===== src/rtl/mealy_det_pkg.sv =====
// Shared helpers for the serial pattern detector: state width and the
// elaboration-time next-state table builder (KMP-style fallback).
package mealy_det_pkg;

    localparam int MAX_LEN = 16;
    localparam int ENT_W   = 4;
    localparam int TBL_W   = 2 * MAX_LEN * ENT_W;

    function automatic int clog2(input int n);
        int w;
        for (w = 0; (1 << w) < n; w++) begin
        end
        return (w < 1) ? 1 : w;
    endfunction

    // Bit idx of a 16-bit pattern vector.
    function automatic logic pbit(input logic [15:0] pat, input int idx);
        logic [15:0] sh;
        sh = pat >> idx;
        return sh[0];
    endfunction

    // Longest proper prefix of the pattern that is a suffix of
    // (first k pattern bits followed by b). Never returns len.
    function automatic int nxt_state(input int k, input logic b,
                                     input logic [15:0] pat, input int len);
        int   best;
        int   si;
        logic ok;
        logic sb;
        best = 0;
        for (int j = 1; (j <= k + 1) && (j < len); j++) begin
            ok = 1'b1;
            for (int t = 0; t < j; t++) begin
                si = k + 1 - j + t;
                sb = (si == k) ? b : pbit(pat, len - 1 - si);
                if (sb != pbit(pat, len - 1 - t)) ok = 1'b0;
            end
            if (ok) best = j;
        end
        return best;
    endfunction

    // Packed table, entry {k, b} at bit offset (2k+b)*ENT_W.
    function automatic logic [TBL_W-1:0] build_table(input logic [15:0] pat,
                                                     input int len,
                                                     input bit overlap);
        logic [TBL_W-1:0] tbl;
        logic [ENT_W-1:0] ent;
        tbl = '0;
        for (int k = 0; k < len; k++) begin
            for (int bi = 0; bi < 2; bi++) begin
                ent = ENT_W'(nxt_state(k, 1'(bi), pat, len));
                if (!overlap && (k == len - 1) && (1'(bi) == pbit(pat, 0)))
                    ent = '0;
                tbl = tbl | ({{(TBL_W-ENT_W){1'b0}}, ent} << ((2 * k + bi) * ENT_W));
            end
        end
        return tbl;
    endfunction

endpackage


===== src/rtl/sat_counter.sv =====
// Event counter that sticks at all-ones; sat is registered alongside cnt.
module sat_counter #(
    parameter int CNT_W = 8
) (
    input  logic             clk,
    input  logic             areset_n,
    input  logic             clr,
    input  logic             inc,
    output logic [CNT_W-1:0] cnt,
    output logic             sat
);

    logic [CNT_W-1:0] cnt_d;

    always_comb begin
        cnt_d = cnt;
        if (clr)
            cnt_d = '0;
        else if (inc && !(&cnt))
            cnt_d = cnt + 1'b1;
    end

    always_ff @(posedge clk or negedge areset_n) begin
        if (!areset_n) begin
            cnt <= '0;
            sat <= 1'b0;
        end else begin
            cnt <= cnt_d;
            sat <= &cnt_d;
        end
    end

endmodule


===== src/rtl/mealy_seq_detector.sv =====
// Mealy serial-pattern detector: table-driven match state, combinational
// hit on the final pattern bit, saturating hit counter.
module mealy_seq_detector
    import mealy_det_pkg::*;
#(
    parameter int           LEN     = 4,
    parameter logic [LEN-1:0] PATTERN = 4'b1011,
    parameter bit           OVERLAP = 1'b1,
    parameter int           CNT_W   = 8,
    localparam int          SW      = clog2(LEN)
) (
    input  logic             clk,
    input  logic             areset_n,
    input  logic             clr,
    input  logic             in_valid,
    input  logic             in,
    output logic             hit,
    output logic [SW-1:0]    match_len,
    output logic [CNT_W-1:0] hit_cnt,
    output logic             cnt_sat
);

    localparam logic [TBL_W-1:0] NXT_TBL = build_table(16'(PATTERN), LEN, OVERLAP);

    logic [SW-1:0] state_q;
    logic [SW-1:0] state_d;

    // in is sampled only on edges where in_valid=1; there is no back-pressure,
    // a bit presented with in_valid=1 is always consumed on that edge.
    assign hit = areset_n & ~clr & in_valid
               & (state_q == SW'(LEN - 1)) & (in == PATTERN[0]);

    always_comb begin
        state_d = state_q;
        if (clr)
            state_d = '0;
        else if (in_valid)
            state_d = SW'(NXT_TBL >> {state_q, in, 2'b00});
    end

    always_ff @(posedge clk or negedge areset_n) begin
        if (!areset_n)
            state_q <= '0;
        else
            state_q <= state_d;
    end

    assign match_len = state_q;

    sat_counter #(
        .CNT_W (CNT_W)
    ) u_cnt (
        .clk      (clk),
        .areset_n (areset_n),
        .clr      (clr),
        .inc      (hit),
        .cnt      (hit_cnt),
        .sat      (cnt_sat)
    );

endmodule


===== config.mk =====
export PLATFORM = asap7
export DESIGN_NAME = mealy_seq_detector
export DESIGN_NICKNAME = d
export VERILOG_FILES = /design/src/rtl/mealy_det_pkg.sv /design/src/rtl/sat_counter.sv /design/src/rtl/mealy_seq_detector.sv
export SDC_FILE = /design/constraint.sdc
export NUM_CORES = 1
export LEC_CHECK = 0
export ABC_CLOCK_PERIOD_IN_PS = 400
export BUFFER_PORTS_ARGS = -buffer_cell BUFx2_ASAP7_75t_R
export CORE_UTILIZATION = 60
export CORNER = TC
export CTS_BUF_LIST = BUFx4_ASAP7_75t_R BUFx8_ASAP7_75t_R
export DETAILED_ROUTE_END_ITERATION = 8
export PLACE_DENSITY = 0.95
export SETUP_SLACK_MARGIN = 5.0
export SYNTH_ARGS = -nofsm -noshare
export SYNTH_HDL_FRONTEND = slang
export SYNTH_SLANG_ARGS = --single-unit

===== constraint.sdc =====
# times in ps, capacitances in fF
create_clock -name clk -period 400 [get_ports clk]
set_input_delay 80 -clock clk [delete_from_list [all_inputs] [get_ports clk]]
set_output_delay 80 -clock clk [all_outputs]
set_load 0.5 [all_outputs]

==> impl_metrics.toml, run 1 <==
[run_status]
status = "completed"

[route]
num_vias = 836
first_pass_iters = 2
ant_nets = 0
wire_per_inst_um = 1.43
viasPerCell = 6.01
drtIter0Drc = 11
drc = 0
routed_wl_um = 199

[synth]
synth_area_per_cell_um2 = 0.129
ys_ff_latch = 11
yosysSeqAreaShare_pct = 39.3
yosysWarnings = 1
synth.distinct_cells = 25
synth-xor-area-share_pct = 3.02
synth_simple_gate_area_share_pct = 29.9
synth_top_area_cell = "DFFASRHQNx1"
synth_top_area_share_pct = 39.3
netlist_top_cells_area = "DFFASRHQNx1 (39%), INVx1 (7.0%), AO31x2 (4.4%), OA211x2 (4.4%), NAND2x1 (4.1%)"
synth_area_um2 = 10.6
synthAdderAreaFrac_pct = 0
synthCells = 82
synth-compound-area-share_pct = 16.2
synth_comb_area_leader = "simple AND/OR/NAND/NOR gates"

[timing]
setup_viol = 0
tightest_slew_ps = 71.0
max_slew_margin_pct = 77.8
drv_slew = 0
rsz0062_at_grt = "false"
fin_crit_ps = 331
max_freq_mhz = 3020
worst_clock_skew_ps = 1.95
period_share_pct = 82.7
hold_violations = 0
tns_ps = 0

[critical_path]
crit_fanout = 8
worstReg2RegStart = "u_cnt.cnt[4]"
required_ps = 320
end_kind = "output port"
cp_slowest_stage_delay_ps = 71
critPathTopFamily = "simple AND/OR/NAND/NOR gates"
path_cells = "INVx2 -> AND4x1 -> NAND2x1 -> INVx1 -> BUFx2"
critical_path.startpoint = "match_len[1]"
worst-path-buf-inv = 3
slowest_stage = "DFFASRHQNx1"
startpoint_type = "register"
critical_path_arrival_ps = 251
crit_type = "reg -> out"

[cts]
clk_latency_ps = 48
cts_sinks = 11
cts_buffers = 3
ctsResizeCount = 0
clkTransAtPathRegs_ps = 16
postCtsHoldBufs = 0
clockRootBuffer = "BUFx4"
clock_path_buffers = 2
htree_num_levels = 1
cts_tree = "done"
cts_setup_buffers = 0

[die]
die_w_um = 6.21
coreArea_um2 = 16.8
initial_core_util_pct = 63.0
dieHeight_um = 6.21
fp.dieArea_um2 = 38.5
num_rows = 15
io_pins = 17

[grt]
grt_overflow = 0
grt_max_degree = 14
grt_pass1_vias = 805
track_usage_pct = 7.20
grt_pass1_wl_um = 330

[placed_design]
dpl.hpwl_um = 161
gp_congestion = 0.511
io_buffers = 16
place_inst = 135

[layout]
mostFrequentLayoutCells = "INVx1 (17), BUFx2 (16), DFFASRHQNx1 (11), TIEHIx1 (11)"
final_cells = 139
antenna_cells = 0
syn2layout_area_growth_pct = 24.5
nNetsFinal = 115
drive_gt1_share_pct = 33.9
final_common_cell = "INVx1"

[pwr]
power_w = 0.0000532
ir_worst_vdd_mv = 1.41
p_per_area_nw_per_um2 = 4020
p_leak_nw = 9.53

[worst_hold_path]
hold_class = "in -> async"

[run]
maxCapViolations = 0
-- sequential cells by signal (all words and copies together) (netlist names) --
name,flops
match_len,2
u_cnt.cnt,8
u_cnt.sat,1
-- stage by stage --
step           setup slack, ps  utilization [%]  area [um^2]  hold WS, ps
4_1_cts                   69.2             78.4         13.2         33.2
3_5_place_dp              77.6             76.0         12.8         70.0
3_3_place_gp              82.0             76.0         12.8         68.0
2_1_floorplan              123                -         11.1         58.8
5_1_grt                   60.9             78.4         13.2         32.3
6_report                  69.3             78.4         13.2         32.3
-- cell usage after synthesis --
cell and number:
AND2x2 3, NOR2x1 5, OR3x1 5, TIEHIx1 1
DFFASRHQNx1 11, OR5x1 1, INVx2 1, OA211x2 4
INVx1 17, OA21x2 2, AO31x2 2, BUFx6f 1
OR4x1 3, OAI21x1 1, AND4x1 3, AND3x1 4
OR4x2 1, AOI21x1 1, AND5x2 1, AO21x1 4
AND5x1 1, BUFx3 1, NAND2x1 5, BUFx2 2
XNOR2x2 2
-- worst reg2reg max path, stage delays in order (launching register included) --
cell and delay, ps:
DFFASRHQNx1 80, OR5x1 70, INVx1 15, OR4x2 25, AND5x1 43, AND5x2 41
-- cells by family (layout without fill, tap and decap cells) --
group,count (synthesis),count (layout)
simple gates,32,32
buf+inv,22,39
compound gates,14,14
flops,11,11
xor+xnor,2,2
other cells,1,11
-- layer usage --
layer / global-route usage (%) / wire length [um]
M7: 0 / 0
M3: 14.8 / 98
M2: 14.4 / 66
M5: 3.00 / 8
M6: 0 / 0
M4: 3.04 / 26
-- report_power, final --
group          switching [W]  internal, W    total, W
Clock              0.0000107    0.0000178   0.0000285
Sequential       0.000000252    0.0000184   0.0000186
Combinational     0.00000412   0.00000189  0.00000602
Total              0.0000151    0.0000381   0.0000532
-- path summary, 6_finish.rpt --
kind	endpoint	slack (ps)	cells past startpoint
worst min-delay path	u_cnt.sat	32	1
worst max register to register	u_cnt.sat	110	5
worst max-delay path	hit	69	5
max in group asynchronous	u_cnt.cnt[5]	351	1
worst min register to register	u_cnt.cnt[5]	70	1
min in group clk	match_len[1]	49	2
-- cell type report --
type / instances / area [um^2]
Inverter: 18 / 0.802
Sequential cell: 11 / 4.17
Tap cell: 30 / 0.875
Timing Repair Buffer: 17 / 1.25
Tie cell: 11 / 0.481
Fill cell: 89 / 3.63
Clock buffer: 4 / 0.408
Multi-Input combinational cell: 48 / 5.22
(Power assumes the default switching activity.)
==> inputs of run 2 (changes only) <==
Settings changed: ABC_CLOCK_PERIOD_IN_PS 400 to 310, CORE_UTILIZATION 60 to 56, PLACE_DENSITY 0.95 to 0.93.
Clock period 400 ps to 310 ps, I/O delays scaled along.
==> run 2 against run 1 <==
Worst setup slack got worse by 51 ps; clock skew increased by 0.072 ps; register-to-register slack got worse by 80 ps; power increased by 32%; first-iteration DRC count increased by 27%; count of clock-buffer cells in the layout unchanged; via count increased by 3.8%; critical endpoint unchanged; clock power increased by 33%.
==> impl_metrics.toml, run 2 (synthesis results as in run 1) <==
[pwr]
p_per_area_nw_per_um2 = 5070
seq_power_share_pct = 34.2
p_leak_nw = 10.9
power_frac_comb_pct = 11.8
power_w = 0.0000702
p_sw_share_pct = 29.3
p_int_w = 0.0000496
ir_worst_vdd_mv = 1.46
power.share.clock_pct = 54.0
p_sw_w = 0.0000206

[timing]
worst_clock_skew_ps = 2.02
drv_slew = 0
tightest_slew_ps = 47.6
fin_crit_ps = 292
period_share_pct = 94.2
tns_ps = 0
hold_violations = 0
rsz0062_at_grt = "false"
max_freq_mhz = 3420
setup_slack_ps = 18.0
setup_viol = 0
max_slew_margin_pct = 85.1

[cts]
cts_tree = "done"
clockRootBuffer = "BUFx4"
clkTransAtPathRegs_ps = 17
htree_num_levels = 1
cts_buffers = 3
clock_path_buffers = 2
clk_latency_ps = 48
postCtsHoldBufs = 0
cts_sinks = 11

[layout]
nNetsFinal = 122
mostFrequentLayoutCells = "INVx1 (17), BUFx2 (16), DFFASRHQNx1 (11), TIEHIx1 (11), BUFx3 (8)"
drive_gt1_share_pct = 38.8
final_common_cell = "INVx1"
syn2layout_area_growth_pct = 30.4
final_cells = 146
largest_reg_flops = 8
largest-register = "u_cnt.cnt"
final_area_um2 = 13.8
nFillCells = 82
antenna_cells = 0

[placed_design]
io_buffers = 16
pre_cts_slack_ps = 15.9
dpl.hpwl_um = 159
postPlaceCellArea_um2 = 13.2
gp_congestion = 0.513
place_inst = 139

[route]
routed_wl_um = 209
first_pass_iters = 2
drtIter0Drc = 14
drc = 0
wire_per_inst_um = 1.43
ant_nets = 0
viasPerCell = 5.95
num_vias = 868

[grt]
track_usage_pct = 6.83
grt_max_degree = 12
grt_overflow = 0
grt_pass1_wl_um = 344
grt_pass1_vias = 776

[run_status]
status = "completed"

[critical_path]
end_kind = "output port"
crit_fanout = 6
startpoint_type = "register"
cp_slowest_stage_delay_ps = 63
worst-path-buf-inv = 3
required_ps = 248
crit_type = "reg -> out"
slowest_stage = "DFFASRHQNx1"
critPathTopFamily = "flip-flops"
critical_path_arrival_ps = 230
path_cells = "INVx1 -> AND2x2 -> NAND2x1 -> INVx1 -> BUFx2"
timing.critical_path.mode_cell = "INVx1"

[die]
num_rows = 15
die_w_um = 6.35
initial_core_util_pct = 60.7
dieHeight_um = 6.35
coreArea_um2 = 17.5
io_pins = 17
fp.dieArea_um2 = 40.4

[worst_hold_path]
hold_class = "in -> async"

[run]
maxCapViolations = 0
[run 2: timing repair]
action,CTS,global route
setup endpoints to repair,1,1
resized for setup,1,0
setup buffers,0,3
[run 2: worst register-to-register path, delay by kind of cell, from the launching register on]
family | cells | stage delay [ps]
buf+inv | 1 | 16
flops | 1 | 73
simple gates | 4 | 172
[run 2: layer usage]
metal / wire length (um) / up-vias / track usage, %
M1: - / 331 / -
M2: 75 / 464 / 14.0
M3: 100 / 64 / 13.5
M4: 28 / 9 / 3.51
M5: 5 / 0 / 2.53
M6: 0 / 0 / 0
M7: 0 / - / 0
[run 2: per-stage QoR]
stage / util, % / hold WS (ps)
2_1_floorplan: - / 40.8
3_3_place_gp: 75.2 / 75.1
6_report: 79.1 / 27.2
5_1_grt: 79.1 / 27.2
4_1_cts: 77.6 / 27.1
3_5_place_dp: 75.2 / 75.0
[run 2: power by group through the flow]
stage	registers [W]	logic (W)	clock network, W
floorplan	0.0000246	0.00000434	0
global route	0.0000240	0.00000874	0.0000394
finish	0.0000240	0.00000826	0.0000379
detailed placement	0.0000246	0.00000790	0
global placement	0.0000246	0.00000786	0
CTS	0.0000240	0.00000796	0.0000381
[run 2: path summary, 6_finish.rpt]
path | start | cells after the start | endpoint | slack (ps)
min reg2reg | u_cnt.cnt[5] | 2 | u_cnt.cnt[5] | 75
min | areset_n | 2 | match_len[1] | 27
max | match_len[0] | 5 | hit | 18
max reg2reg | u_cnt.cnt[6] | 5 | u_cnt.sat | 30
min in group clk | clr | 2 | match_len[1] | 28
max in group asynchronous | areset_n | 2 | u_cnt.cnt[2] | 267
[run 2: cell type report]
cell class                      instances  area [um^2]  area share [%]
Tap cell                               30        0.875            6.32
Multi-Input combinational cell         48         5.23            37.8
Tie cell                               11        0.481            3.48
Sequential cell                        11         4.17            30.1
Inverter                               18        0.802            5.80
Timing Repair Buffer                   24         1.87            13.5
Clock buffer                            4        0.408            2.95
==> inputs of run 3 (changes only) <==
Settings changed: ABC_AREA from default to 1, ABC_CLOCK_PERIOD_IN_PS 310 to 370, CORE_MARGIN from default to 1, CORE_UTILIZATION 56 to 62, PLACE_DENSITY 0.93 to 0.95.
Clock period 310 ps to 370 ps, I/O delays scaled along.
==> run 3 against run 2 <==
Utilization is 0.41 points higher; first-iteration DRC count shrank 29%; critical path depth fell by 1; critical endpoint unchanged; non-clock buffer count down 8.
==> impl_metrics.toml, run 3 <==
[run_status]
status = "completed"

[synth]
synthArstFlopShare_pct = 100
synth_area_um2 = 12.4
yosysSeqAreaShare_pct = 33.6
yosysWarnings = 1
synth-xor-area-share_pct = 3.88
synth_simple_gate_area_share_pct = 37.0
yosys-top-cells-count = "INVx1 (20), DFFASRHQNx1 (11), NOR2x2 (9)"
synth_most_common_cell = "INVx1"
synthAdderAreaFrac_pct = 0
netlist_top_cells_area = "DFFASRHQNx1 (34%), NOR2x2 (11%), AOI21x1 (7.5%), INVx1 (7.1%), NAND2x1 (4.9%)"
synth_top_area_share_pct = 33.6
synth-compound-area-share_pct = 16.5
synth_area_per_cell_um2 = 0.135
yosys_most_used_dff = "DFFASRHQNx1"
synth_comb_area_leader = "simple AND/OR/NAND/NOR gates"
synth_top_area_cell = "DFFASRHQNx1"
synth.distinct_cells = 22
synthCells = 92
ys_ff_latch = 11

[run]
maxCapViolations = 0

[placed_design]
postPlaceCellArea_um2 = 14.8
io_buffers = 16
dpl.hpwl_um = 174
gp_congestion = 0.501

[route]
viasPerCell = 5.57
wire_per_inst_um = 1.40
ant_nets = 0
drtIter0Drc = 10
routed_wl_um = 214
first_pass_iters = 2
drc = 0
num_vias = 852

[cts]
clk_latency_ps = 48
cts_buffers = 3
clkTransAtPathRegs_ps = 16
postCtsHoldBufs = 0
clock_path_buffers = 2
clockRootBuffer = "BUFx4"
cts_tree = "done"
cts_setup_buffers = 0
htree_num_levels = 1
cts_sinks = 11
ctsResizeCount = 0

[timing]
fin_crit_ps = 312
max_freq_mhz = 3210
rsz0062_at_grt = "false"
drv_slew = 0
tightest_slew_ps = 68.8
tns_ps = 0
period_share_pct = 84.3
max_slew_margin_pct = 78.5
hold_violations = 0
worst_clock_skew_ps = 1.53
setup_viol = 0

[die]
initial_core_util_pct = 64.9
fp.dieArea_um2 = 41.9
coreArea_um2 = 19.1
num_rows = 16
die_w_um = 6.47
dieHeight_um = 6.47
io_pins = 17

[critical_path]
end_kind = "output port"
required_ps = 296
reg2reg_slack_ps = 101
timing.rr.end = "u_cnt.sat"
worstReg2RegStart = "u_cnt.cnt[0]"
critPathCapture = "hit"
crit_type = "reg -> out"
ff2ff_path_depth = 8
critical_path_arrival_ps = 238
startpoint_type = "register"
critical_path.startpoint = "match_len[0]"
crit_fanout = 6

[layout]
nNetsFinal = 127
final_common_cell = "INVx1"
largest_reg_flops = 8
antenna_cells = 0
largest-register = "u_cnt.cnt"
mostFrequentLayoutCells = "INVx1 (20), BUFx2 (16), DFFASRHQNx1 (11), TIEHIx1 (11), NOR2x2 (9)"
final_area_um2 = 15.2
syn2layout_area_growth_pct = 22.6
drive_gt1_share_pct = 35.5

[pwr]
ir_worst_vdd_mv = 2.13
p_per_area_nw_per_um2 = 3820
p_leak_nw = 10.5

[grt]
grt_pass1_wl_um = 372
track_usage_pct = 7.05
grt_pass1_vias = 898
grt_max_degree = 13
grt_overflow = 0

[worst_hold_path]
hold_class = "in -> async"
[run 3: cell count changes after synthesis, sizes merged, moves of 3 or more]
cell / change
NAND2: +3
INV: +3
NAND3: +4
AND4: -3
AOI21: +7
NOR3: +3
AO21: -3
OR4: -4
NOR2: +10
OR3: -4
OAI21: +4
BUF: -3
[run 3: worst min-delay path by stage]
stage                     cells after the start  slack, ps          from           end
after floorplan                               0         53      areset_n  match_len[0]
after global routing                          1         26      areset_n  u_cnt.cnt[0]
after detailed placement                      1         70  u_cnt.cnt[7]  u_cnt.cnt[7]
after CTS                                     1         26      areset_n  u_cnt.cnt[0]
after global placement                        1         69  u_cnt.cnt[7]  u_cnt.cnt[7]
final                                         1         25      areset_n  u_cnt.cnt[0]
[run 3: kinds of logic (layout without fill, tap and decap cells)]
logic type / Yosys count / count (layout)
simple gates: 37 / 37
flops: 11 / 11
compound gates: 18 / 18
other cells: 1 / 11
buf+inv: 22 / 41
xor+xnor: 3 / 3
[run 3: critical path, cell delays in order (launching register included)]
cell and delay, ps:
DFFASRHQNx1 74, NOR2x1 33, NAND2x1 29, NOR2x2 25
BUFx2 26
[run 3: metal layers]
layer,vias to the layer above,wire length (um),track usage [%],share of wire (%)
M1,328,-,-,-
M2,465,71,13.1,33
M7,-,0,0,0
M3,44,117,15.5,55
M5,0,8,3.18,3.7
M4,15,17,2.60,7.9
M6,0,0,0,0
[run 3: layout make-up]
type | instances | area, um^2
Clock buffer | 4 | 0.408
Tie cell | 11 | 0.481
Fill cell | 95 | 3.92
Inverter | 21 | 0.933
Multi-Input combinational cell | 58 | 7.12
Tap cell | 32 | 0.933
Timing Repair Buffer | 16 | 1.17
Sequential cell | 11 | 4.17
[run 3: power by group]
| part | switching (W) | total, W | internal (W) |
|---|---|---|---|
| Clock | 0.0000121 | 0.0000314 | 0.0000193 |
| Sequential | 0.000000430 | 0.0000203 | 0.0000199 |
| Combinational | 0.00000443 | 0.00000631 | 0.00000188 |
| Total | 0.0000170 | 0.0000580 | 0.0000410 |
[run 3: stage by stage]
stage	hold slack, ps	cells	power [W]	utilization (%)	setup WS (ps)
after global routing	25.6	153	0.0000594	79.5	54.7
final	24.8	153	0.0000580	79.5	58.3
after global placement	68.9	149	0.0000268	77.4	84.2
after floorplan	52.8	102	0.0000252	-	123
after detailed placement	69.8	149	0.0000270	77.4	82.2
after CTS	26.4	153	0.0000576	79.5	62.3
